--- src/rtl/dm_run_sequencer.sv ---
// -----------------------------------------------------------------------------
// dm_run_sequencer
//
// Host-side sequencer that sits directly upstream of the processor top level.
// It runs one job in four steps:
//   1. LOAD:  streams an operand image from the host into data memory.
//   2. KICK:  pulses core_req for one cycle.
//   3. RUN:   waits for the core's done level, giving up after TIMEOUT cycles.
//   4. DRAIN: reads the result window back out of data memory and sends it
//             to the host.
// The sequencer drives the data-memory port in every state. The core only
// uses that port while the sequencer sits in RUN.
//
// Ports
//   clk        single clock; all state changes on the rising edge
//   reset      asynchronous, active-high; returns to IDLE at once
//   start      begins a load/run/drain job; sampled only in IDLE, FIN, ERR
//   s_valid    host input byte valid
//   s_data     host input byte
//   s_ready    sequencer accepts s_data this cycle (LOAD only)
//   m_valid    result byte valid (registered)
//   m_data     result byte (registered)
//   m_ready    host accepts m_data this cycle
//   dm_wr_en   data-memory write enable (LOAD handshakes only)
//   dm_addr    data-memory address (0 outside LOAD/DRAIN)
//   dm_wdata   data-memory write data (0 outside LOAD)
//   dm_rdata   data-memory read data, combinational from dm_addr
//   core_req   one-cycle start pulse to the processor
//   core_done  processor done level, sampled only in RUN
//   busy       high in LOAD, KICK, RUN, DRAIN
//   fin        high in FIN
//   err        high in ERR (RUN timed out)
// -----------------------------------------------------------------------------
module dm_run_sequencer #(
  parameter int AW        = 8,
  parameter int LOAD_BASE = 0,
  parameter int LOAD_LEN  = 64,
  parameter int RES_BASE  = 64,
  parameter int RES_LEN   = 32,
  parameter int TIMEOUT   = 4096
) (
  input  logic          clk,
  input  logic          reset,
  input  logic          start,
  input  logic          s_valid,
  input  logic [7:0]    s_data,
  output logic          s_ready,
  output logic          m_valid,
  output logic [7:0]    m_data,
  input  logic          m_ready,
  output logic          dm_wr_en,
  output logic [AW-1:0] dm_addr,
  output logic [7:0]    dm_wdata,
  input  logic [7:0]    dm_rdata,
  output logic          core_req,
  input  logic          core_done,
  output logic          busy,
  output logic          fin,
  output logic          err
);

  // The counter is one bit wider than an address so that a full 2**AW byte
  // transfer can be counted. Its low AW bits are the offset into the window.
  localparam int CW = AW + 1;
  localparam int TW = $clog2(TIMEOUT + 1);

  localparam logic [CW-1:0] LOAD_LAST  = CW'(LOAD_LEN - 1);
  localparam logic [CW-1:0] RES_END    = CW'(RES_LEN);
  localparam logic [TW-1:0] TIMER_LAST = TW'(TIMEOUT - 1);
  localparam logic [AW-1:0] LOAD_ADDR0 = AW'(LOAD_BASE);
  localparam logic [AW-1:0] RES_ADDR0  = AW'(RES_BASE);

  typedef enum logic [2:0] {
    S_IDLE,
    S_LOAD,
    S_KICK,
    S_RUN,
    S_DRAIN,
    S_FIN,
    S_ERR
  } state_t;

  state_t        r_state;
  state_t        w_state_nxt;
  logic [CW-1:0] r_cnt;
  logic [CW-1:0] w_cnt_nxt;
  logic [TW-1:0] r_timer;
  logic [TW-1:0] w_timer_nxt;
  logic          r_m_valid;
  logic          w_m_valid_nxt;
  logic [7:0]    r_m_data;
  logic [7:0]    w_m_data_nxt;
  logic          w_out_hs;

  assign m_valid  = r_m_valid;
  assign m_data   = r_m_data;
  assign w_out_hs = r_m_valid & m_ready;

  // NOTE: sequential state is only ever updated with non-blocking assignments.
  // Every register then samples the values that were present before the clock
  // edge, no matter how the blocks are ordered.
  always_ff @(posedge clk or posedge reset) begin
    if (reset) begin
      r_state   <= S_IDLE;
      r_cnt     <= '0;
      r_timer   <= '0;
      r_m_valid <= 1'b0;
      r_m_data  <= 8'h00;
    end else begin
      r_state   <= w_state_nxt;
      r_cnt     <= w_cnt_nxt;
      r_timer   <= w_timer_nxt;
      r_m_valid <= w_m_valid_nxt;
      r_m_data  <= w_m_data_nxt;
    end
  end

  // NOTE: every signal this block writes gets a default value first. No path
  // through the case statement can leave a signal unassigned, so no latch is
  // inferred.
  always_comb begin
    w_state_nxt   = r_state;
    w_cnt_nxt     = r_cnt;
    w_timer_nxt   = r_timer;
    w_m_valid_nxt = r_m_valid;
    w_m_data_nxt  = r_m_data;
    s_ready       = 1'b0;
    dm_wr_en      = 1'b0;
    dm_addr       = '0;
    dm_wdata      = 8'h00;
    core_req      = 1'b0;
    busy          = 1'b0;
    fin           = 1'b0;
    err           = 1'b0;

    unique case (r_state)
      S_IDLE, S_FIN, S_ERR: begin
        fin = (r_state == S_FIN);
        err = (r_state == S_ERR);
        if (start) begin
          w_state_nxt = S_LOAD;
          w_cnt_nxt   = '0;
        end
      end

      S_LOAD: begin
        busy    = 1'b1;
        s_ready = 1'b1;
        dm_addr = LOAD_ADDR0 + r_cnt[AW-1:0];
        if (s_valid) begin
          dm_wr_en  = 1'b1;
          dm_wdata  = s_data;
          w_cnt_nxt = r_cnt + CW'(1);
          if (r_cnt == LOAD_LAST) begin
            w_state_nxt = S_KICK;
          end
        end
      end

      S_KICK: begin
        busy        = 1'b1;
        core_req    = 1'b1;
        w_timer_nxt = '0;
        w_state_nxt = S_RUN;
      end

      S_RUN: begin
        busy = 1'b1;
        if (core_done) begin
          w_state_nxt = S_DRAIN;
          w_cnt_nxt   = '0;
        end else begin
          w_timer_nxt = r_timer + TW'(1);
          if (r_timer == TIMER_LAST) begin
            w_state_nxt = S_ERR;
          end
        end
      end

      S_DRAIN: begin
        busy    = 1'b1;
        dm_addr = RES_ADDR0 + r_cnt[AW-1:0];
        // Fetch the next byte when the output slot is empty or is being
        // emptied this cycle. Otherwise hold m_data stable. If the slot is
        // being emptied and no bytes are left, clear it.
        if ((r_cnt < RES_END) && (!r_m_valid || m_ready)) begin
          w_m_data_nxt  = dm_rdata;
          w_m_valid_nxt = 1'b1;
          w_cnt_nxt     = r_cnt + CW'(1);
        end else if (w_out_hs) begin
          w_m_valid_nxt = 1'b0;
        end
        if ((r_cnt == RES_END) && w_out_hs) begin
          w_state_nxt = S_FIN;
        end
      end

      default: begin
        w_state_nxt = S_IDLE;
      end
    endcase
  end

endmodule

--- config.mk ---
export PLATFORM = ihp-sg13g2
export DESIGN_NAME = dm_run_sequencer
export DESIGN_NICKNAME = d
export VERILOG_FILES = /design/src/rtl/dm_run_sequencer.sv
export SDC_FILE = /design/constraint.sdc
export NUM_CORES = 1
export LEC_CHECK = 0
export BUFFER_PORTS_ARGS = -buffer_cell sg13g2_buf_2
export CAP_MARGIN = 20
export CORE_AREA = 22 22 120 123
export DETAILED_ROUTE_END_ITERATION = 8
export DIE_AREA = 0 0 142 145
export MAX_ROUTING_LAYER = Metal4
export PLACE_DENSITY = 0.65
export SLEW_MARGIN = 20
export SYNTH_ARGS = -nofsm -noshare
export SYNTH_HDL_FRONTEND = slang
export SYNTH_SLANG_ARGS = --single-unit
--- constraint.sdc ---
create_clock -name clk -period 1.49 [get_ports clk]
set_clock_uncertainty 0.05 [all_clocks]
set_input_delay 0 -clock clk [delete_from_list [all_inputs] [get_ports clk]]
set_output_delay 0 -clock clk [all_outputs]
set_load 0.02 [all_outputs]
--- ihp-sg13g2_excerpts/config.mk ---
# From ihp-sg13g2/config.mk (excerpt)
# A value set with ?= is a default, which the design's own settings replace.
export DONT_USE_CELLS += \
sg13g2_lgcp_1 \
sg13g2_sighold \
sg13g2_slgcp_1 \
sg13g2_dfrbp_2
export IO_PLACER_V ?= Metal2
export IO_PLACER_H ?= Metal3
export CORE_MARGIN ?= 17.5
export PLACE_DENSITY ?= 0.65
export MIN_ROUTING_LAYER    ?= Metal2
export MAX_ROUTING_LAYER    ?= Metal5
--- ihp-sg13g2_excerpts/tech.lef ---
# From ihp-sg13g2/lef/sg13g2_tech.lef (excerpt)
LAYER Metal1
  TYPE ROUTING ;
  DIRECTION HORIZONTAL ;
  PITCH 0.42 ;
  WIDTH 0.16 ;
END Metal1
LAYER Metal2
  TYPE ROUTING ;
  DIRECTION VERTICAL ;
  PITCH 0.48 ;
  WIDTH 0.20 ;
END Metal2
LAYER Metal3
  TYPE ROUTING ;
  DIRECTION HORIZONTAL ;
  PITCH 0.42 ;
  WIDTH 0.20 ;
END Metal3
LAYER Metal4
  TYPE ROUTING ;
  DIRECTION VERTICAL ;
  PITCH 0.48 ;
  WIDTH 0.20 ;
END Metal4
LAYER Metal5
  TYPE ROUTING ;
  DIRECTION HORIZONTAL ;
  PITCH 0.42 ;
  WIDTH 0.20 ;
END Metal5
# From ihp-sg13g2/lef/sg13g2_stdcell.lef (excerpt)
SITE CoreSite
  CLASS CORE ;
  SIZE 0.48 BY 3.78 ;
END CoreSite
--- ihp-sg13g2_excerpts/setRC.tcl ---
# From ihp-sg13g2/setRC.tcl (excerpt)
# Resistance in kohm and capacitance in pF, per um of wire. Final timing uses extracted values instead.
set_layer_rc -layer Metal2 -resistance 2.53519E-03 -capacitance 1.69121E-04
set_layer_rc -layer Metal3 -resistance 1.54329E-03 -capacitance 1.82832E-04
set_layer_rc -layer Metal4 -resistance 6.31424E-04 -capacitance 1.66454E-04
set_layer_rc -layer Metal5 -resistance 6.84051E-04 -capacitance 8.57431E-05
set_wire_rc -signal -resistance 2.07259E-03 -capacitance 1.73072E-04
set_wire_rc -clock -resistance 2.48603E-03 -capacitance 1.44812E-04
--- ihp-sg13g2_excerpts/cells.lib ---
/* Excerpt of the cell library that the flow read, with its values unchanged. Cells: for some kinds
   of gate, the type with the most total area after synthesis of the first run. It also covers part
   of the worst setup path after synthesis of the first run. Delay tables are given for some arcs of
   that path. Everything else is left out. */
/* ihp-sg13g2/lib/sg13g2_stdcell_typ_1p20V_25C.lib */
library (sg13g2_stdcell_typ_1p20V_25C) {
  delay_model : table_lookup;
  capacitive_load_unit (1,pf);
  leakage_power_unit : "1pW";
  time_unit : "1ns";
  voltage_unit : "1V";
  input_threshold_pct_fall : 50;
  input_threshold_pct_rise : 50;
  nom_temperature : 25;
  nom_voltage : 1.2;
  output_threshold_pct_fall : 50;
  output_threshold_pct_rise : 50;
  slew_lower_threshold_pct_fall : 20;
  slew_lower_threshold_pct_rise : 20;
  slew_upper_threshold_pct_fall : 80;
  slew_upper_threshold_pct_rise : 80;
  operating_conditions (sg13g2_stdcell_typ_1p20V_25C) {
    process : 1;
    temperature : 25;
    voltage : 1.2;
  }
  lu_table_template (TIMING_DELAY_7x7ds1) {
    variable_1 : input_net_transition;
    variable_2 : total_output_net_capacitance;
  }
  cell (sg13g2_buf_4) {
    area : 14.5152;
    pin (X) {
      direction : "output";
      function : "A";
      max_capacitance : 1.2;
      timing () {
        related_pin : "A";
        timing_sense : positive_unate;
        timing_type : combinational;
        cell_fall (TIMING_DELAY_7x7ds1) {
          index_1 ("0.0186, 0.0966, 0.174, 0.3294, 0.6408, 1.263, 2.5074");
          index_2 ("0.001, 0.0936, 0.156, 0.2592, 0.432, 0.72, 1.2");
          values ( \
            "0.0624446, 0.126646, 0.162059, 0.219971, 0.3164, 0.47678, 0.744084", \
            "0.0998451, 0.165055, 0.200625, 0.258456, 0.354944, 0.515315, 0.782426", \
            "0.124525, 0.191821, 0.227359, 0.285247, 0.381483, 0.541902, 0.809068", \
            "0.159644, 0.231784, 0.267445, 0.325087, 0.421314, 0.581694, 0.848629", \
            "0.206049, 0.287523, 0.324136, 0.381138, 0.476863, 0.636349, 0.903047", \
            "0.260422, 0.356317, 0.393672, 0.451581, 0.546171, 0.704788, 0.970741", \
            "0.316414, 0.433542, 0.476436, 0.536923, 0.632485, 0.792146, 1.05667" \
          );
        }
      }
    }
    pin (A) {
      direction : "input";
      capacitance : 0.00370215;
    }
  }
  cell (sg13g2_dfrbpq_1) {
    area : 48.9888;
    cell_leakage_power : 510.516;
    pin (Q) {
      direction : "output";
      function : "IQ";
      max_capacitance : 0.3;
    }
    pin (CLK) {
      direction : "input";
      capacitance : 0.00276968;
    }
    pin (D) {
      direction : "input";
      capacitance : 0.00141962;
    }
    pin (RESET_B) {
      direction : "input";
      capacitance : 0.00508666;
    }
    ff (IQ,IQN) {
      clear : "RESET_B'";
      clocked_on : "CLK";
      next_state : "D";
    }
  }
  cell (sg13g2_mux2_1) {
    area : 18.144;
    cell_leakage_power : 246.339;
    pin (X) {
      direction : "output";
      function : "(!S*A0)+(S*A1)";
      max_capacitance : 0.3;
    }
    pin (A0) {
      direction : "input";
      capacitance : 0.00278055;
    }
    pin (A1) {
      direction : "input";
      capacitance : 0.00288461;
    }
    pin (S) {
      direction : "input";
      capacitance : 0.00505031;
    }
  }
  cell (sg13g2_nor2_1) {
    area : 7.2576;
    cell_leakage_power : 82.9235;
    pin (Y) {
      direction : "output";
      function : "!(A+B)";
      max_capacitance : 0.3;
    }
    pin (A) {
      direction : "input";
      capacitance : 0.00304068;
    }
    pin (B) {
      direction : "input";
      capacitance : 0.00291906;
    }
  }
  cell (sg13g2_o21ai_1) {
    area : 9.072;
    pin (Y) {
      direction : "output";
      function : "!((A1+A2)*B1)";
      max_capacitance : 0.3;
      timing () {
        related_pin : "A1";
        timing_sense : negative_unate;
        timing_type : combinational;
        cell_rise (TIMING_DELAY_7x7ds1) {
          index_1 ("0.0186, 0.0966, 0.174, 0.3294, 0.6408, 1.263, 2.5074");
          index_2 ("0.001, 0.0234, 0.039, 0.0648, 0.108, 0.18, 0.3");
          values ( \
            "0.0668415, 0.223627, 0.330984, 0.508018, 0.804765, 1.29807, 2.12143", \
            "0.0953483, 0.256032, 0.363672, 0.540956, 0.837477, 1.33134, 2.15476", \
            "0.113884, 0.283765, 0.391799, 0.569293, 0.86581, 1.36012, 2.18272", \
            "0.14018, 0.334521, 0.447091, 0.626565, 0.923634, 1.41808, 2.24234", \
            "0.177062, 0.419033, 0.545726, 0.737104, 1.04045, 1.5361, 2.35958", \
            "0.230108, 0.545586, 0.69841, 0.92049, 1.25197, 1.76604, 2.59242", \
            "0.311662, 0.729801, 0.929623, 1.20332, 1.59581, 2.17108, 3.04503" \
          );
        }
      }
    }
    pin (A1) {
      direction : "input";
      capacitance : 0.00337155;
    }
    pin (A2) {
      direction : "input";
      capacitance : 0.0033406;
    }
    pin (B1) {
      direction : "input";
      capacitance : 0.00320963;
    }
  }
}
# After elaboration in Yosys (flattened, before gate mapping)
# Cells that the tools add are included.
[op_classes]
add_sub_neg = 3
magnitude_cmp = 1
eq_ne = 17
mux = 26
bitwise = 1
n_reduce_logical = 15
[ops]
columns = ["cell", "n"]
rows = [
  ["$mux 9", 4],
  ["$pmux 9 s4", 1],
  ["$pmux 13 s2", 1],
  ["$eq 9x6->1 const B", 2],
  ["$mux 3", 6],
  ["$mux 8", 2],
  ["$pmux 8 s2", 1],
  ["$pmux 3 s5", 1],
  ["$ne 2x2->1 const B", 7],
  ["$add 13x1->13 const B", 1],
  ["$eq 13x12->1 const B", 1],
  ["$mux 13", 1],
  ["$reduce_and 5->1", 2],
  ["$add 9x1->9 const B", 1],
  ["$eq 3x3->1 const B", 3],
  ["$lt 9x6->1 const B", 1],
  ["$mux 1", 9],
  ["$add 7x8->8 const A", 1],
  ["$eq 3x2->1 const B", 2],
  ["$reduce_and 2->1", 3],
  ["$reduce_bool 2->1", 2],
  ["$reduce_bool 4->1", 1],
  ["$reduce_or 4->1", 1],
  ["$eq 3x1->1 const B", 1],
  ["other kinds (7)", 8],
]
[word_totals]
reg_bits = 34
in_bits = 22
output_inout_bits = 31
wordCells = 68

# Depth between registers and ports, before layout
# Gate-level depths: netlist of the first run.
[depth]
ltp_word = 5
depth_mapped = 8
depth_no_buf = 6

# Worst setup path before layout of the first run
# Ideal clock, no wire load.
[synth_path]
path_kind = "register to register"
startpoint = "register r_cnt[6]"
endpoint = "register r_cnt[8]"
setup_ns = 0.128
arrival_ns = 1.052
required_ns = 1.312
path_slack_ns = 0.261
stages_incl_launch_ff = 8
path_buffers = 1
period_less_slack_ns = 1.229
cell_sequence = "dfrbpq_1 -> or3_2 -> or4_1 -> nand3_1 -> a22oi_1 -> buf_4 -> nand2b_2 -> o21ai_1"
[synth_via]
elab_chain_len = 4
word_cells_on_any_way = 8
classes_between = "add/sub (1); order compare (1); eq/ne (1); mux (3); reduce/logical (2)"
[synth_rtl]
columns = ["item", "line_no", "rtl"]
rows = [
  ["start: declaration", "85", "logic [CW-1:0] r_cnt;"],
  ["start signal: assignment", "111", "r_cnt <= w_cnt_nxt;"],
  ["$lt 9x6->1", "186", "if ((r_cnt < RES_END) && (!r_m_valid || m_ready)) begin"],
  ["$logic_and 1x1->1", "186", ""],
  ["$ne 2x2->1 (no line)", "--", ""],
  ["$reduce_and 5->1 (no line)", "--", ""],
]
# Several ways; a longest one is shown, not always the timed one. The select of a mux whose other input is x is not followed.
# A chain may end at the register's enable or synchronous reset.

# Worst setup path after layout of the first run
[layout_path]
startpoint = "register r_cnt[7]"
endpoint = "register r_cnt[3]"
[layout_via]
elab_chain_len = 4
[layout_rtl]
columns = ["item", "line_no"]
rows = [
  ["$lt 9x6->1", "186"],
  ["$logic_and 1x1->1", "186"],
  ["$ne 2x2->1 (no line)", "--"],
  ["$reduce_and 5->1 (no line)", "--"],
]
# No other way between the ends.

# The excerpt's cells in the synthesized netlist of the first run
[synth_cells_by_type]
columns = ["cell_type", "n", "total_area_um2"]
rows = [
  ["dfrbpq_1", 34, 1665.6],
  ["mux2_1", 14, 254.0],
  ["nor2_1", 31, 225.0],
  ["o21ai_1", 17, 154.2],
  ["buf_4", 4, 58.1],
  ["other types (29)", 140, 1340.4],
  ["all cells", 240, 3697.3],
]

# Cell delays on the worst setup path before layout of the first run
# Ideal clock, no wire load.
[synth_path_start]
path_kind = "register to register"
launch_clock_arrival_ns = 0.0000
[synth_arcs]
columns = ["cell_type", "pins", "edge_in_out", "input_transition_ns", "fanout", "output_load_pF", "arc_delay_ns"]
rows = [
  ["dfrbpq_1", "CLK to Q", "rise to fall", 0.0000, 7, 0.0222, 0.1971],
  ["or3_2", "B to X", "fall to fall", 0.0751, 4, 0.0108, 0.2025],
  ["or4_1", "C to X", "fall to fall", 0.0532, 1, 0.0029, 0.1848],
  ["nand3_1", "C to Y", "fall to rise", 0.0417, 1, 0.0032, 0.0469],
  ["a22oi_1", "A2 to Y", "rise to fall", 0.0371, 3, 0.0084, 0.0873],
  ["buf_4", "A to X", "fall to fall", 0.0780, 10, 0.0300, 0.1112],
  ["nand2b_2", "A_N to Y", "fall to fall", 0.0391, 5, 0.0163, 0.1290],
  ["o21ai_1", "A1 to Y", "fall to rise", 0.0814, 1, 0.0014, 0.0927],
]
[synth_path_end]
arrival_ns = 1.0515
required_ns = 1.3120
path_slack_ns = 0.2605

==> results of run 1 <==
[sequential cells by signal, summed over array words and instances, names as in the netlist]
register  count
r_timer      13
r_state       3
m_valid       1
m_data        8
r_cnt         9
[critical path, cell delays in order (launching register included)]
cell      delay, ns
dfrbpq_1       0.23
or3_2          0.20
or4_1          0.19
nand3_1        0.05
a22oi_1        0.15
buf_4          0.14
or4_1          0.19
nand3_1        0.05
[area by class of cell]
type	count	area, µm²	share of cell area
repair buffers	83	798	0.176
clock buffers	9	131	0.0287
multi-input cells	181	1830	0.403
flip-flops and latches	34	1670	0.366
clock inverters	6	32.7	0.00718
inverters	16	87.1	0.0192
[cells by family after synthesis]
family                 after synthesis
multiplexers                        14
AND/OR/NAND/NOR                    116
flip-flops                          34
AO/OA/AOI/OAI                       45
XOR/XNOR                             6
buffers and inverters               25
[per-stage QoR]
stage,utilization,power (W),worst slack (ns),area (µm²),std cells
finish,0.472,0.00364,0.128,4550,329
global route,0.472,0.00386,0.00272,4550,329
CTS,0.472,0.00367,0.122,4550,329
detailed placement,0.440,0.00318,0.137,4240,305
global placement,0.440,0.00317,0.176,4240,305
floorplan,-,0.00274,0.261,3700,240
[power breakdown]
part           internal [W]  switching (W)  total (W)
clock              0.000233       0.000230   0.000464
sequential          0.00162       0.000166    0.00179
combinational      0.000581       0.000805    0.00139
[path summary, 6_finish.rpt]
kind | to | slack, ns | cells after the start
min reg2reg | m_valid | 0.26 | 2
min in group asynchronous | m_data[0] | 0.07 | 2
max | r_cnt[3] | 0.13 | 7
max reg2reg | r_cnt[3] | 0.13 | 7
max in group asynchronous | r_cnt[6] | 0.93 | 4
min | r_state[2] | 0.04 | 4
[placed cells by master, fill, tap and decap left out, types with 2 or more instances in the layout]
master / synthesis / layout
nand3_1: 13 / 13
buf_1: 3 / 17
or3_1: 2 / 2
nor4_1: 3 / 3
nor3_1: 7 / 7
nor2b_1: 3 / 3
a22oi_1: 13 / 13
or4_1: 3 / 3
a21oi_1: 9 / 9
inv_1: 16 / 22
buf_4: 4 / 11
o21ai_1: 17 / 17
nand2b_1: 3 / 3
mux2_1: 14 / 14
dfrbpq_1: 34 / 34
nand4_1: 4 / 4
and2_1: 16 / 16
nor2_1: 31 / 31
nand2_1: 22 / 22
xnor2_1: 2 / 2
xor2_1: 4 / 4
dlygate4sd3_1: 0 / 9
buf_2: 1 / 55
nand3b_1: 2 / 2
a21o_1: 4 / 4
[timing repair]
action / 4_1_cts / 5_1_grt
setup endpoints to repair: 0 / 0
hold buffers: 9 / 0
endpoints found under the hold margin: 9 / 0
[layer usage]
metal	GRT usage	vias up	wire, µm
Metal2	0.134	813	4130
Metal5	-	-	0
Metal1	-	1032	-
Metal4	0	0	83
Metal3	0.0796	21	3480
==> out/metrics.cfg, run 1 <==
[hold_path]
hp-start = start
min_path_type = in -> reg

[sta]
whs_ns = 0.0431
setup_violations = 0
finalCritPeriodShare = 0.914
finalCriticalPeriod_ns = 1.36
worst_pin_slew_ns = 0.364
rsz0062_at_grt = false
fin_setup_tns_ns = 0
slew_viol_final = 0
max_clock_freq_mhz = 734
hold_violations = 0
drv_fanout = 0
max_slew_margin = 0.855

[drt]
num_vias = 1866
finalWirelength_mm = 7.69
drcViolationCount = 0
wl_per_cell_um = 23.4
firstDrtPassIters = 4
ant_nets = 0
drtIter0Drc = 117
viasPerCell = 5.67

[clock_network]
cts_setup_buffers = 0
cts_buffer_depth = 2
clk_pin_slew_worst_paths_ns = 0.04
cts_root_buf = buf_4
cts_buffers = 9
h-tree-depth = 3
clock_latency_ns = 0.23
cts_tree = built
ctsResizeCount = 0
cts_sinks = 34

[power]
p_per_area_nw_per_um2 = 800
power.static_leakage_nw = 339
ir_worst_vdd_mv = 8.30

[synthesis]
ys_seq_area_frac = 0.451
synthCells = 240
synth_seq_cells = 34
synth_area_leader_cell = dfrbpq_1
synth_area_leaders = dfrbpq_1, mux2_1, nor2_1
synth_common_cells = dfrbpq_1, nor2_1, nand2_1
synth_comb_area_leader = simple AND/OR/NAND/NOR gates
yosysMostFrequentCell = dfrbpq_1
syn_nets = 262
synth_area_um2 = 3700
synthXorXnorAreaFrac = 0.0236
synth_mux_area_frac = 0.0687
synth_compound_area_frac = 0.124
synth_cell_types = 34
synth_top_area_share = 0.451
synth_simple_gate_area_frac = 0.280
ys_warn_count = 1
syn_area_per_cell_um2 = 15.4
synth-main-ff-cell = dfrbpq_1

[setup_path]
start_kind = flip-flop
cp_max_fo = 8
critPathRequiredTime_ns = 1.55
startpoint = r_cnt[7]
end_kind = flip-flop
worstReg2RegStart = r_cnt[7]
crit_arrival_ns = 1.42
setup.worst_path.class = reg -> reg

[finish]
layout-drive-gt1-share = 0.216
nFillCells = 598
fin_nets = 347
num_antenna_cells = 0
syn2layout_area_growth_pct = 23.0

[floorplanning]
dieArea_um2 = 20600
die_h_um = 145
start_util = 0.384
die_w_um = 142
tapCellCount = 0
rows = 26
ioPinCount = 53
coreArea_um2 = 9620

[placement]
port_buffers = 52
hpwlAfterDp_mm = 5.89
gp_congestion = 0.691

[global_route]
grt_first_pass_wirelength_mm = 12.0
grt_pass1_vias = 1883
grt_usage = 0.0720
overflow = 0
antenna_found_initial = 0
grt_max_degree = 9

[status]
outcome = complete, no violations

[job]
max_cap_violations = 0

(Power assumes the default switching activity.)
==> run 2: changes to the inputs <==
CORE_AREA = 20 20 118 121   (was 22 22 120 123)
DIE_AREA = 0 0 138 141   (was 0 0 142 145)
==> run 2 against run 1 <==
Compared with the run above: register-to-register slack better by 0.02 ns; sequential cell count stayed put; setup slack better by 0.020 ns; largest cell class unchanged; combinational power is 3% higher; power is 1.5% higher; core utilization is 0.65 points higher; via count is 4.7% higher; cell area is 0.88% higher.
==> out/metrics.cfg, run 2 (synthesis results as in run 1) <==
[floorplanning]
die_w_um = 138
ioPinCount = 53
die_h_um = 141
tapCellCount = 0
rows = 26
dieArea_um2 = 19500
coreArea_um2 = 9580
start_util = 0.386

[drt]
drcViolationCount = 0
finalWirelength_mm = 7.63
drtIter0Drc = 70
wl_per_cell_um = 22.6
firstDrtPassIters = 4
ant_nets = 0
viasPerCell = 5.80
num_vias = 1953

[finish]
final_util = 0.479
largest_reg_flops = 13
final_cell_mix = buf_2, dfrbpq_1, nor2_1, buf_1
num_antenna_cells = 0
syn2layout_area_growth_pct = 24.0
fin_nets = 355
layout-drive-gt1-share = 0.199
fin_area_um2 = 4590
final_common_cell = buf_2
top_register = r_timer

[power]
ir_worst_vdd_mv = 11.2
pwr-share-comb = 0.388
swShare = 0.332
power.static_leakage_nw = 333
p_per_area_nw_per_um2 = 806
pwr-share-seq = 0.486
switchingPower_w = 0.00123
clockPowerShare = 0.125
p_int_w = 0.00247

[placement]
port_buffers = 52
gp_congestion = 0.629
place_area_um2 = 4230
hpwlAfterDp_mm = 5.87

[setup_path]
setup.worst_path.class = reg -> reg
crit_arrival_ns = 1.40
r2r-end = r_state[1]
critPathRequiredTime_ns = 1.54
start_kind = flip-flop
end_kind = flip-flop
startpoint = r_state[1]
cp_max_fo = 8
r2r_cells = 8
worstReg2RegStart = r_state[1]
r2r_slack_ns = 0.15

[global_route]
grt_first_pass_wirelength_mm = 11.8
grt_max_degree = 9
grt_usage = 0.0757
overflow = 0
grt_pass1_vias = 1888
antenna_found_initial = 0

[clock_network]
cts_tree = built
clk_pin_slew_worst_paths_ns = 0.04
cts_buffer_depth = 2
clock_latency_ns = 0.22
cts_root_buf = buf_4
ctsResizeCount = 0
h-tree-depth = 3
cts_buffers = 9
cts_sinks = 34

[sta]
worst_pin_slew_ns = 0.298
drv_fanout = 0
finalCritPeriodShare = 0.901
finalCriticalPeriod_ns = 1.34
setup_violations = 0
max_slew_margin = 0.881
hold_violations = 0
rsz0062_at_grt = false
fin_setup_tns_ns = 0
slew_viol_final = 0
max_clock_freq_mhz = 745

[hold_path]
holdPathEnd = r_state[2]
min_path_type = in -> reg
hold_path_depth = 4
hp-start = start

[job]
max_cap_violations = 0

[status]
outcome = complete, no violations

==> run 2: cell types whose count changed in the layout (fill, tap and decap cells not counted) <==
cell	before	now
buf_1	17	29
buf_4	11	9
buf_2	55	53
==> run 2: worst max-delay path: stages, from the launching register on <==
cell	delay, ns
dfrbpq_1	0.27
buf_1	0.15
inv_1	0.09
buf_1	0.11
nor2_1	0.09
nand3_1	0.09
a21oi_1	0.17
or3_1	0.13
a22oi_1	0.06
==> run 2: worst max-delay path by stage <==
stage	end	slack [ns]
after CTS	dm_addr[2]	0.07
after global placement	r_cnt[7]	0.19
final	r_state[1]	0.15
after floorplan	r_cnt[8]	0.26
after detailed placement	r_cnt[1]	0.16
after global routing	dm_addr[0]	0.03
==> run 2: cell type report <==
type | instances | area, µm²
clock buffers | 9 | 131
fillers | 589 | 4990
clock inverters | 6 | 32.7
multi-input cells | 181 | 1830
inverters | 16 | 87.1
flip-flops and latches | 34 | 1670
repair buffers | 91 | 838
==> run 2: per-layer routing <==
| layer | routed length [µm] | share of wire | up-vias | track usage |
|---|---|---|---|---|
| Metal3 | 3010 | 0.39 | 36 | 0.0778 |
| Metal5 | 0 | 0 | - | - |
| Metal2 | 4510 | 0.59 | 862 | 0.148 |
| Metal4 | 106 | 0.014 | 0 | 0 |
| Metal1 | - | - | 1055 | - |
==> run 2: what timing repair did <==
action	4_1_cts	5_1_grt
endpoints found under the setup margin	0	5
hold buffers	9	0
setup buffers	0	6
hold endpoints to repair	9	0
==> run 2: power groups by stage <==
stage,clock (W),sequential (W),combinational [W]
2_1_floorplan,0,0.00182,0.000923
3_3_place_gp,0,0.00180,0.00137
3_5_place_dp,0,0.00181,0.00138
4_1_cts,0.000479,0.00180,0.00140
5_1_grt,0.000506,0.00183,0.00158
6_report,0.000464,0.00180,0.00143
==> run 2: metrics by stage <==
step / std cells / setup slack, ns / power (W) / hold WS, ns
3_5_place_dp: 307 / 0.163 / 0.00319 / 0.143
5_1_grt: 337 / 0.0287 / 0.00391 / 0.0369
3_3_place_gp: 307 / 0.188 / 0.00317 / 0.143
6_report: 337 / 0.148 / 0.00370 / 0.0447
4_1_cts: 331 / 0.0687 / 0.00368 / 0.0316
2_1_floorplan: 240 / 0.261 / 0.00274 / 0.0455
==> run 3: changes to the inputs <==
CORE_AREA = 24 24 122 125   (was 20 20 118 121)
DIE_AREA = 0 0 146 149   (was 0 0 138 141)
==> run 3 against run 2 <==
Compared with the run above: critical path depth fell by 2; sequential share of layout area rose by 0.35 points; core utilization fell by 0.69 points; die area rose by 12%; power fell by 1.9%; critical path type unchanged; critical endpoint is now r_cnt[6]; largest cell class unchanged.
==> out/metrics.cfg, run 3 (synthesis results as in run 1) <==
[power]
power.static_leakage_nw = 339
p_per_area_nw_per_um2 = 798
ir_worst_vdd_mv = 7.37

[clock_network]
cts_buffers = 9
clk_pin_slew_worst_paths_ns = 0.04
cts_root_buf = buf_4
cts_setup_buffers = 0
h-tree-depth = 3
clock_latency_ns = 0.23
cts_sinks = 34
cts_tree = built
cts_buffer_depth = 2

[sta]
worst_pin_slew_ns = 0.332
setup_violations = 0
max_slew_margin = 0.868
whs_ns = 0.0307
finalCriticalPeriod_ns = 1.36
fin_setup_tns_ns = 0
slew_viol_final = 0
max_clock_freq_mhz = 736
hold_violations = 0
finalCritPeriodShare = 0.912
fin_ws_ns = 0.131
rsz0062_at_grt = false
drv_fanout = 0

[setup_path]
critPathRequiredTime_ns = 1.54
crit_arrival_ns = 1.41
setup.worst_path.class = reg -> reg
start_kind = flip-flop
startpoint = r_cnt[6]
end_kind = flip-flop
cp-endpoint = r_cnt[6]
r2r_slack_ns = 0.13
worstReg2RegStart = r_cnt[6]
r2r_cells = 6
cp_max_fo = 7
r2r-end = r_cnt[6]

[drt]
ant_nets = 0
firstDrtPassIters = 4
wl_per_cell_um = 23.0
viasPerCell = 5.76
num_vias = 1901
finalWirelength_mm = 7.58
drtIter0Drc = 124
drcViolationCount = 0

[finish]
syn2layout_area_growth_pct = 22.9
fin_area_um2 = 4540
num_antenna_cells = 0
largest_reg_flops = 13
final_cell_mix = buf_2, dfrbpq_1, nor2_1, nand2_1, inv_1
top_register = r_timer
layout-drive-gt1-share = 0.215
final_cells = 330
nFillCells = 589
final_common_cell = buf_2
fin_nets = 348

[global_route]
grt_pass1_vias = 1927
grt_first_pass_wirelength_mm = 11.9
grt_max_degree = 9
grt_usage = 0.0676
overflow = 0
antenna_found_initial = 0

[status]
outcome = complete, no violations

[floorplanning]
dieArea_um2 = 21800
die_h_um = 149
rows = 26
coreArea_um2 = 9620
ioPinCount = 53
die_w_um = 146
start_util = 0.384
tapCellCount = 0

[placement]
dp.cells = 306
place_ws_ns = 0.150
place_area_um2 = 4220
hpwlAfterDp_mm = 5.88
port_buffers = 52
gp_congestion = 0.730

[job]
max_cap_violations = 0

[hold_path]
min_path_type = in -> async

-- run 3: report_power, final --
part,switching [W],total (W),internal (W)
Clock,0.000223,0.000456,0.000233
Combinational,0.000788,0.00137,0.000578
Sequential,0.000180,0.00180,0.00162
-- run 3: per-layer routing --
metal / track usage / wire, µm
Metal2: 0.123 / 4010
Metal3: 0.0770 / 3480
Metal4: 0 / 84
Metal5: - / 0
-- run 3: worst min path at each step --
| stage | startpoint | end | slack, ns | cells past startpoint |
|---|---|---|---|---|
| after floorplan | s_data[0] | dm_wdata[0] | 0.05 | 1 |
| after global placement | dm_rdata[6] | m_data[6] | 0.14 | 2 |
| after detailed placement | dm_rdata[3] | m_data[3] | 0.14 | 2 |
| after CTS | reset | m_data[5] | 0.02 | 2 |
| after global routing | reset | m_data[5] | 0.02 | 2 |
| final | reset | m_data[5] | 0.03 | 2 |
-- run 3: timing repair --
action,4_1_cts,5_1_grt
hold endpoints to repair,9,0
resized for setup,0,5
hold buffers,9,0
endpoints found under the setup margin,0,14
-- run 3: critical path, stage by stage (launching register included) --
cell and delay, ns:
dfrbpq_1 0.23, or3_2 0.22, or4_1 0.19, nand3_1 0.05, a22oi_1 0.17, nand2b_2 0.21, o21ai_1 0.11
-- run 3: area by class of cell --
class / instances / area [µm²] / share of cell area
Multi-Input combinational cell: 181 / 1830 / 0.403
Timing Repair Buffer: 84 / 793 / 0.175
Inverter: 16 / 88.9 / 0.0196
Clock buffer: 9 / 131 / 0.0288
Sequential cell: 34 / 1670 / 0.367
Clock inverter: 6 / 32.7 / 0.00719
-- run 3: per-stage QoR --
stage           util  total power, W
2_1_floorplan      -         0.00274
3_3_place_gp   0.439         0.00315
3_5_place_dp   0.439         0.00316
4_1_cts        0.471         0.00365
5_1_grt        0.472         0.00389
6_report       0.472         0.00363
